$ cat src/rtl/ps2_keyboard_rx.sv
// ps2_keyboard_rx: PS/2 keyboard receiver giving the held key code and a key-down level
module ps2_keyboard_rx #(
    parameter int FILTER_LEN     = 4,
    parameter int TIMEOUT_CYCLES = 50000
) (
    input  logic       clk,
    input  logic       rst_n,
    input  logic       ps2_clk,
    input  logic       ps2_data,
    output logic [7:0] code,
    output logic       state,
    output logic       byte_valid,
    output logic       frame_err
);
    localparam int FW = $clog2(FILTER_LEN + 1);
    localparam int TW = $clog2(TIMEOUT_CYCLES + 1);

    typedef enum logic [1:0] {IDLE, DATA, PARITY, STOP} fsm_t;

    logic          clk_s1_q, clk_s2_q, dat_s1_q, dat_s2_q;
    logic          filt_q, filt_d;
    logic [FW-1:0] fcnt_q, fcnt_d;
    logic          fall;
    fsm_t          st_q, st_d;
    logic [2:0]    bit_q, bit_d;
    logic [7:0]    sh_q, sh_d;
    logic          par_q, par_d;
    logic [TW-1:0] to_q, to_d;
    logic          ext_q, ext_d, brk_q, brk_d;
    logic [7:0]    code_q, code_d;
    logic          state_q, state_d;
    logic          bv_q, bv_d, fe_q, fe_d;

    assign code       = code_q;
    assign state      = state_q;
    assign byte_valid = bv_q;
    assign frame_err  = fe_q;

    // Glitch filter: follow the synchronised clock only after FILTER_LEN differing cycles
    always_comb begin
        filt_d = filt_q;
        fcnt_d = '0;
        if (clk_s2_q != filt_q) begin
            if (fcnt_q == FW'(FILTER_LEN - 1))
                filt_d = clk_s2_q;
            else
                fcnt_d = fcnt_q + 1'b1;
        end
    end

    assign fall = filt_q & ~filt_d;

    // Frame deframing, timeout supervision and make/break interpretation
    always_comb begin
        st_d    = st_q;
        bit_d   = bit_q;
        sh_d    = sh_q;
        par_d   = par_q;
        ext_d   = ext_q;
        brk_d   = brk_q;
        code_d  = code_q;
        state_d = state_q;
        bv_d    = 1'b0;
        fe_d    = 1'b0;
        to_d    = (fall || st_q == IDLE) ? '0 : to_q + 1'b1;
        if (st_q != IDLE && to_q == TW'(TIMEOUT_CYCLES)) begin
            fe_d  = 1'b1;
            st_d  = IDLE;
            sh_d  = '0;
            ext_d = 1'b0;
            brk_d = 1'b0;
            to_d  = '0;
        end else if (fall) begin
            case (st_q)
                IDLE: begin
                    if (!dat_s2_q) begin
                        st_d  = DATA;
                        bit_d = '0;
                    end
                end
                DATA: begin
                    sh_d  = {dat_s2_q, sh_q[7:1]};
                    bit_d = bit_q + 3'd1;
                    if (bit_q == 3'd7) st_d = PARITY;
                end
                PARITY: begin
                    par_d = dat_s2_q;
                    st_d  = STOP;
                end
                STOP: begin
                    st_d = IDLE;
                    if ((^sh_q ^ par_q) && dat_s2_q) begin
                        bv_d = 1'b1;
                        if (sh_q == 8'hE0) begin
                            ext_d = 1'b1;
                        end else if (sh_q == 8'hF0) begin
                            brk_d = 1'b1;
                        end else if (brk_q) begin
                            state_d = (sh_q == code_q) ? 1'b0 : state_q;
                            brk_d   = 1'b0;
                            ext_d   = 1'b0;
                        end else begin
                            code_d  = sh_q;
                            state_d = 1'b1;
                            ext_d   = 1'b0;
                        end
                    end else begin
                        fe_d  = 1'b1;
                        brk_d = 1'b0;
                        ext_d = 1'b0;
                    end
                end
                default: st_d = IDLE;
            endcase
        end
    end

    // State registers; lines idle high so synchronisers and filter reset to 1
    always_ff @(posedge clk or negedge rst_n) begin
        if (!rst_n) begin
            clk_s1_q <= 1'b1;
            clk_s2_q <= 1'b1;
            dat_s1_q <= 1'b1;
            dat_s2_q <= 1'b1;
            filt_q   <= 1'b1;
            fcnt_q   <= '0;
            st_q     <= IDLE;
            bit_q    <= '0;
            sh_q     <= '0;
            par_q    <= 1'b0;
            to_q     <= '0;
            ext_q    <= 1'b0;
            brk_q    <= 1'b0;
            code_q   <= 8'h00;
            state_q  <= 1'b0;
            bv_q     <= 1'b0;
            fe_q     <= 1'b0;
        end else begin
            clk_s1_q <= ps2_clk;
            clk_s2_q <= clk_s1_q;
            dat_s1_q <= ps2_data;
            dat_s2_q <= dat_s1_q;
            filt_q   <= filt_d;
            fcnt_q   <= fcnt_d;
            st_q     <= st_d;
            bit_q    <= bit_d;
            sh_q     <= sh_d;
            par_q    <= par_d;
            to_q     <= to_d;
            ext_q    <= ext_d;
            brk_q    <= brk_d;
            code_q   <= code_d;
            state_q  <= state_d;
            bv_q     <= bv_d;
            fe_q     <= fe_d;
        end
    end
endmodule

$ cat config.mk
export PLATFORM = ihp-sg13g2
export DESIGN_NAME = ps2_keyboard_rx
export DESIGN_NICKNAME = d
export VERILOG_FILES = /design/src/rtl/ps2_keyboard_rx.sv
export SDC_FILE = /design/constraint.sdc
export NUM_CORES = 1
export LEC_CHECK = 0
export BUFFER_PORTS_ARGS = -buffer_cell sg13g2_buf_4
export CAP_MARGIN = 40
export CORE_MARGIN = 30
export CORE_UTILIZATION = 50
export DETAILED_ROUTE_END_ITERATION = 10
export MAX_ROUTING_LAYER = Metal4
export PLACE_DENSITY = 0.74
export SLEW_MARGIN = 10
export SYNTH_ARGS = -nofsm -noshare
export SYNTH_HDL_FRONTEND = slang
export SYNTH_SLANG_ARGS = --single-unit
export TNS_END_PERCENT = 100
$ cat constraint.sdc
create_clock -name clk -period 2.3 [get_ports clk]
set_input_delay 0.115 -clock clk [delete_from_list [all_inputs] [get_ports clk]]
set_output_delay 0.115 -clock clk [all_outputs]
set_load 0.1 [all_outputs]
# Word level (Yosys, flattened, before mapping)
# Cells that the tools add are included.
# op_classes
n_addsub,3
eq_ne,15
n_mux,32
bitwise_logic,7
n_reduce_logical,17
# op_table
cell,n
$mux W16,2
$mux W8,3
$mux W1,18
$add A16 B1 Y16 const B,1
$eq A16 B16 Y1 const B,1
$eq A8 B8 Y1 const B,2
$reduce_and A7 Y1,2
$reduce_bool A2 Y1,5
$mux W3,3
$reduce_and A3 Y1,3
$eq A8 B8 Y1,1
$mux W2,4
$pmux W2 S4,1
$reduce_xor A8 Y1,1
$add A3 B1 Y3 const B,2
$ne A3 B3 Y1 const B,2
$pmux W3 S2,1
$not A1 Y1,5
$eq A2 B2 Y1 const B,2
$reduce_and A4 Y1,1
$eq A3 B2 Y1 const B,1
$eq A3 B3 Y1 const B,1
$ne A3 B2 Y1 const B,1
$eq A2 B1 Y1 const B,1
other kinds (9),10
# totals
reg_bits,50
out_inout_bits,11

# Depth between registers and ports, before layout
# Gate-level depths: netlist of the first run.
# depth
word_depth,8
ltp_mapped,7
depth_no_buf,6

# Worst setup path before layout of the first run
# OpenSTA, ideal clock, no wires.
# synth_path
kind,register to register
from,register to_q[1]
to,register to_q[15]
setup_time_ps,120
arrival_ps,1124
slack_ps,1056
stages_incl_launch_ff,7
n_path_buf,0
path_cell_list,dfrbpq_1 > nand4_1 > nor4_2 > and4_1 > nand3_1 > xor2_1 > nor2_2
# synth_between
elab_chain_cells,3
word_cells_on_any_way,5
cone_classes,add/sub: 1; eq/ne: 1; mux: 2; reduce/logical: 1
# synth_rtl
item,line,rtl
"start, declared",28,"logic [TW-1:0] to_q, to_d;"
"start signal, assigned",149,to_q <= to_d;
$add A16 B1 Y16 / $eq A16 B16 Y1 (equally long branches),"65, 66",
$mux W16 / $logic_and A1 B1 Y1 (equally long branches),"65, 66",
$mux W16 (*),66,if (st_q != IDLE && to_q == TW'(TIMEOUT_CYCLES)) begin
via to_d[15],28,
# The timed path passes the listed nets; every way through them passes the cells marked *.
# A chain may end at the register's enable or synchronous reset.

# Worst setup path after layout of the first run
# layout_path
from,register fcnt_q[0]
to,register code_q[0] (netlist: code[0])
# layout_between
elab_chain_cells,6
# layout_rtl
item,line,rtl
"start, declared",22,"logic [FW-1:0] fcnt_q, fcnt_d;"
"start signal, assigned",144,fcnt_q <= fcnt_d;
$eq A3 B2 Y1,44,if (fcnt_q == FW'(FILTER_LEN - 1))
$mux W1,44,
$mux W1,43,if (clk_s2_q != filt_q) begin
$not A1 Y1,51,assign fall = filt_q & ~filt_d;
$and A1 B1 Y1,51,
$reduce_and A7 Y1 (no line),n/a,
"end signal, assigned",152,code_q <= code_d;
"end, declared",30,"logic [7:0] code_q, code_d;"
# No other way between the ends.

==> results.json, run 1 <==
{
  "drv_slew": 0,
  "required_ns": 2.42,
  "stdcell_count": 267,
  "clk_pin_slew_worst_paths_ns": 0.05,
  "worstPathArrival_ns": 1.64,
  "grt_overflow": 0,
  "tightest_slew_ns": 0.281,
  "synth-seq-area-share_pct": 57.0,
  "cts_setup_buffers": 0,
  "p_leak_nw": 251,
  "ys_types": 27,
  "fin_setup_tns_ns": 0,
  "fin_nets": 267,
  "slowest_stage": "dfrbpq_1",
  "final_cell_mix": "50 x dfrbpq_1, 25 x nor2_1, 24 x nand2_1",
  "fin_total_pwr_mw": 1.87,
  "dp.cells": 250,
  "rows": 24,
  "drt-total-wl_um": 6020,
  "cap_violations": 0,
  "grt_pass1_vias": 1689,
  "worstPathMaxFanout": 8,
  "die_w_um": 153,
  "netlist_instances": 229,
  "route.vias.total": 1576,
  "cts_tree": "built",
  "clock-sinks": 50,
  "max_freq_ghz": 0.657,
  "status": "completed",
  "taps": 0,
  "wl_metal3_um": 2550,
  "hold_buffers": 2,
  "synthXorXnorAreaFrac_pct": 11.2,
  "insertion_delay_ns": 0.24,
  "setup_viol": 0,
  "crit_path_start_kind": "flip-flop",
  "die_y_um": 153,
  "final_common_cell": "dfrbpq_1",
  "hold_path_class": "flip-flop to flip-flop",
  "skew_ns": 0.00700,
  "synth.avg_cell_area_um2": 18.8,
  "metal2_length_um": 3400,
  "ys_ff_latch": 50,
  "synth_compound_area_share_pct": 4.22,
  "path_cells": "nand3b_1, nor2_2, and3_2, nand2_2, or4_1, buf_1, mux2_1",
  "synth_nets": 233,
  "drt-vias-per-instance": 5.90,
  "numCtsBuffers": 9,
  "critPathMaxStageDelay_ns": 0.23,
  "antenna_found_initial": 0,
  "relSlewSlack_pct": 88.8,
  "finalCriticalPeriod_ns": 1.52,
  "hpwl_um": 4400,
  "synth_warnings": 1,
  "core_area_um2": 8360,
  "grt_use_total_pct": 5.12,
  "power_density_nw_per_um2": 396,
  "drv_fanout": 0,
  "grt_max_degree": 9,
  "final_hold_viol_count": 0,
  "synth_comb_area_leader": "simple AND/OR/NAND/NOR gates",
  "path_class": "flip-flop to flip-flop",
  "cts_buffer_depth": 2,
  "fin_crit_sh_pct": 66.2,
  "ctsRootBufferMaster": "buf_4",
  "die-area_um2": 23300,
  "drtIter0Drc": 116,
  "drive_gt1_share_pct": 10.5,
  "wl_metal4_um": 68,
  "port_buffers": 14,
  "worst_ir_drop_vdd_mv": 3.30,
  "gp_congestion": 0.583,
  "synthToLayoutAreaGrowth_pct": 10.3,
  "grt_pass1_wl_um": 9900,
  "fill_cells": 441,
  "critPathCaptureType": "flip-flop",
  "synth_mux_area_share_pct": 4.22,
  "antenna_left": 0,
  "yosys.area_share.simple_pct": 20.9,
  "io_pins": 15,
  "grt_setup_unrepaired": "no",
  "reg2reg_setup_slack_ns": 0.78,
  "timing.hold.ws_ns": 0.194,
  "drc": 0,
  "netlist_area_um2": 4290,
  "start_util_pct": 51.4,
  "diodes": 0,
  "htree_levels": 3,
  "first_pass_iters": 4,
  "cts_resized": 0,
  "wire_per_inst_um": 22.5
}
-- power breakdown --
| part | switching, mW | internal (mW) | total [mW] |
|---|---|---|---|
| clock network | 0.190 | 0.152 | 0.343 |
| registers | 0.0579 | 1.27 | 1.33 |
| logic | 0.111 | 0.0868 | 0.198 |
| total | 0.359 | 1.51 | 1.87 |
-- cells by family after synthesis --
logic type / after synthesis
mux: 10
buf+inv: 16
simple gates: 100
xor+xnor: 33
compound gates: 20
flops: 50
-- sequential cells by signal, summed over array words and instances (netlist names) --
name,flops
fcnt_q,3
byte_valid,1
dat_s2_q,1
to_q,16
state,1
brk_q,1
sh_q,8
frame_err,1
st_q,2
par_q,1
clk_s1_q,1
bit_q,3
clk_s2_q,1
code,8
filt_q,1
dat_s1_q,1
-- cell usage after synthesis --
cell	instances	area (um2)
nand3_1	7	63.5
nand4_1	4	43.5
nand2_2	1	10.9
and3_2	1	12.7
xnor2_1	17	247
buf_4	1	14.5
inv_1	10	54.4
and2_1	3	27.2
nor4_1	7	76.2
or4_1	1	14.5
nand2b_1	4	36.3
nor2_1	25	181
nor2b_1	3	27.2
dfrbpq_1	50	2450
buf_1	4	29.0
xor2_1	16	232
or2_1	4	36.3
and4_1	3	43.5
nand3b_1	4	50.8
nor2_2	2	21.8
buf_2	1	9.07
nor4_2	1	21.8
nor3_1	6	54.4
mux2_1	10	181
o21ai_1	6	54.4
a21oi_1	14	127
nand2_1	24	174
-- layer usage --
layer / share of wire (%) / vias to the layer above / GRT usage [%]
Metal1: - / 881 / -
Metal2: 56 / 683 / 9.68
Metal3: 42 / 12 / 5.54
Metal4: 1.1 / 0 / 0
Metal5: 0 / - / -
-- per-stage QoR --
stage               instance area [um2]  utilization, %  setup slack [ns]
global route                       4740            56.6             0.650
detailed placement                 4540            54.3             0.796
finish                             4740            56.6             0.778
global placement                   4540            54.3             0.847
floorplan                          4290               -              1.06
CTS                                4740            56.6             0.778
-- worst max-delay path: cells and delay by family (launching register included) --
| family | cells | cell delay, ns |
|---|---|---|
| buffers and inverters | 1 | 0.18 |
| flip-flops | 1 | 0.23 |
| multiplexers | 1 | 0.17 |
| AND/OR/NAND/NOR | 5 | 0.82 |
-- layout make-up --
class | instances | area [um2] | share of cell area (%)
Inverter | 10 | 54.4 | 1.15
Sequential cell | 50 | 2450 | 51.7
Clock buffer | 9 | 131 | 2.76
Multi-Input combinational cell | 163 | 1740 | 36.7
Timing Repair Buffer | 29 | 330 | 6.97
Clock inverter | 6 | 32.7 | 0.690
-- final timing paths --
path	from	end	cells after the start
max	fcnt_q[0]	code[0]	7
min	clk_s1_q	clk_s2_q	0
max reg2reg	fcnt_q[0]	code[0]	7
min reg2reg	clk_s1_q	clk_s2_q	0
max in group asynchronous	rst_n	bit_q[2]	3
min in group asynchronous	rst_n	to_q[6]	2
(Power assumes the default switching activity.)
==> run 2, diff against run 1 <==
PLACE_DENSITY = 0.77   (was 0.74)
clock period = 1.3 ns   (was 2.3 ns; I/O delays follow)
==> run 2 against run 1 <==
Net effect:
- register-to-register slack got worse by 0.72 ns
- worst hold slack worse by 0.15 ns
- total power rose by 79%
- critical path depth down 1
- via count increased by 9.8%
- clock-buffer cell count unchanged
- cell area rose by 4.0%
- non-clock buffer count up 22
- sequential share of layout area is 1.9 points lower
- largest cell class unchanged
==> results.json, run 2 (synthesized netlist as in run 1, its figures left out) <==
{
  "status": "completed",
  "setup_viol": 0,
  "start_util_pct": 51.4,
  "worstPathArrival_ns": 1.36,
  "critPathCaptureType": "flip-flop",
  "die-area_um2": 23300,
  "gp_congestion": 0.586,
  "numCtsBuffers": 9,
  "fin_nets": 289,
  "path_class": "flip-flop to flip-flop",
  "synthToLayoutAreaGrowth_pct": 14.7,
  "die_w_um": 153,
  "power_density_nw_per_um2": 682,
  "htree_levels": 3,
  "cts_buffer_depth": 2,
  "port_buffers": 14,
  "grt_overflow": 0,
  "die_y_um": 153,
  "grt_setup_unrepaired": "yes",
  "r2r_start": "to_q[2]",
  "cts_tree": "built",
  "drtIter0Drc": 112,
  "worstPathMaxFanout": 4,
  "worst_ir_drop_vdd_mv": 4.82,
  "wire_per_inst_um": 21.9,
  "hpwl_um": 4770,
  "core_area_um2": 8360,
  "io_pins": 15,
  "clock-sinks": 50,
  "antenna_left": 0,
  "drt-total-wl_um": 6320,
  "skew_ns": 0.00759,
  "max_freq_ghz": 0.803,
  "final_cell_mix": "46 x dfrbpq_1, 31 x buf_1, 25 x nor2_1",
  "drv_fanout": 0,
  "grt_pass1_vias": 1794,
  "route.vias.total": 1730,
  "taps": 0,
  "fin_setup_tns_ns": 0,
  "ctsRootBufferMaster": "buf_4",
  "drv_slew": 0,
  "required_ns": 1.41,
  "cap_violations": 0,
  "final_hold_viol_count": 0,
  "largest_register_ffs": 16,
  "p_leak_nw": 238,
  "grt_max_degree": 9,
  "rows": 24,
  "hold_path_class": "input pin to asynchronous set/reset pin",
  "final_common_cell": "dfrbpq_1",
  "crit_path_start_kind": "flip-flop",
  "startpoint": "to_q[2]",
  "drt-vias-per-instance": 5.99,
  "drive_gt1_share_pct": 12.8,
  "largest_register": "to_q",
  "grt_pass1_wl_um": 10400,
  "finalCriticalPeriod_ns": 1.25,
  "diodes": 0,
  "tightest_slew_ns": 0.272,
  "clk_pin_slew_worst_paths_ns": 0.05,
  "relSlewSlack_pct": 89.2,
  "first_pass_iters": 4,
  "grt_use_total_pct": 5.37,
  "drc": 0,
  "fin_crit_sh_pct": 95.8,
  "insertion_delay_ns": 0.24,
  "antenna_found_initial": 0,
  "timing.hold.ws_ns": 0.0390
}
==> run 2: cell types whose count changed in the layout (fill, tap and decap cells not counted) <==
cell	delta
and4_1	-1
and4_2	+1
buf_1	+18
buf_2	+3
buf_8	+1
dfrbpq_1	-4
dfrbpq_2	+4
==> run 2: report_power, final <==
group | internal [mW] | total (mW) | switching [mW]
sequential | 2.26 | 2.33 | 0.0754
clock | 0.269 | 0.616 | 0.347
combinational | 0.176 | 0.410 | 0.234
==> run 2: area by class of cell <==
class | count | area, um2
clock inverter | 6 | 32.7
fill | 448 | 3430
clock buffer | 9 | 131
multi-input combinational | 163 | 1740
timing repair buffer | 51 | 512
sequential | 50 | 2460
inverter | 10 | 54.4
==> run 2: final timing paths <==
check                           end  slack [ns]  cells after the start
hold reg to reg            dat_s2_q        0.20                      0
setup reg to reg           to_q[15]        0.05                      6
setup / recovery           to_q[15]        0.05                      6
min in group clk           dat_s2_q        0.20                      0
hold / removal              code[5]        0.04                      1
max in group asynchronous  to_q[14]        0.88                      3
==> run 2: worst max-delay path, stage by stage, from the launching register on <==
cell and delay (ns):
dfrbpq_1 0.23, nand4_1 0.19, nor4_2 0.18, and4_1 0.23, nand3_1 0.11, xor2_1 0.12
nor2_2 0.06
==> run 2: per-layer routing <==
| metal | global-route usage, % | vias to the layer above | wire (um) |
|---|---|---|---|
| Metal1 | - | 919 | - |
| Metal2 | 9.84 | 786 | 3430 |
| Metal3 | 6.06 | 25 | 2780 |
| Metal4 | 0 | 0 | 102 |
| Metal5 | - | - | 0 |
==> run 2: timing repair <==
item / CTS / global route
setup buffers: 0 / 3
setup endpoints to repair: 0 / 10
hold buffers: 2 / 0
hold endpoints to repair: 2 / 0
gates resized for setup: 0 / 5
==> run 2: per-stage QoR <==
step	cells	instance area, um2	setup WS (ns)	utilization [%]	power, mW
detailed placement	269	4700	0.0453	56.2	2.76
global placement	269	4700	0.0835	56.2	2.75
CTS	286	4900	0.0217	58.6	3.37
finish	289	4930	0.0543	58.9	3.36
global route	289	4930	-0.0174	58.9	3.49
floorplan	229	4290	0.0563	-	2.63
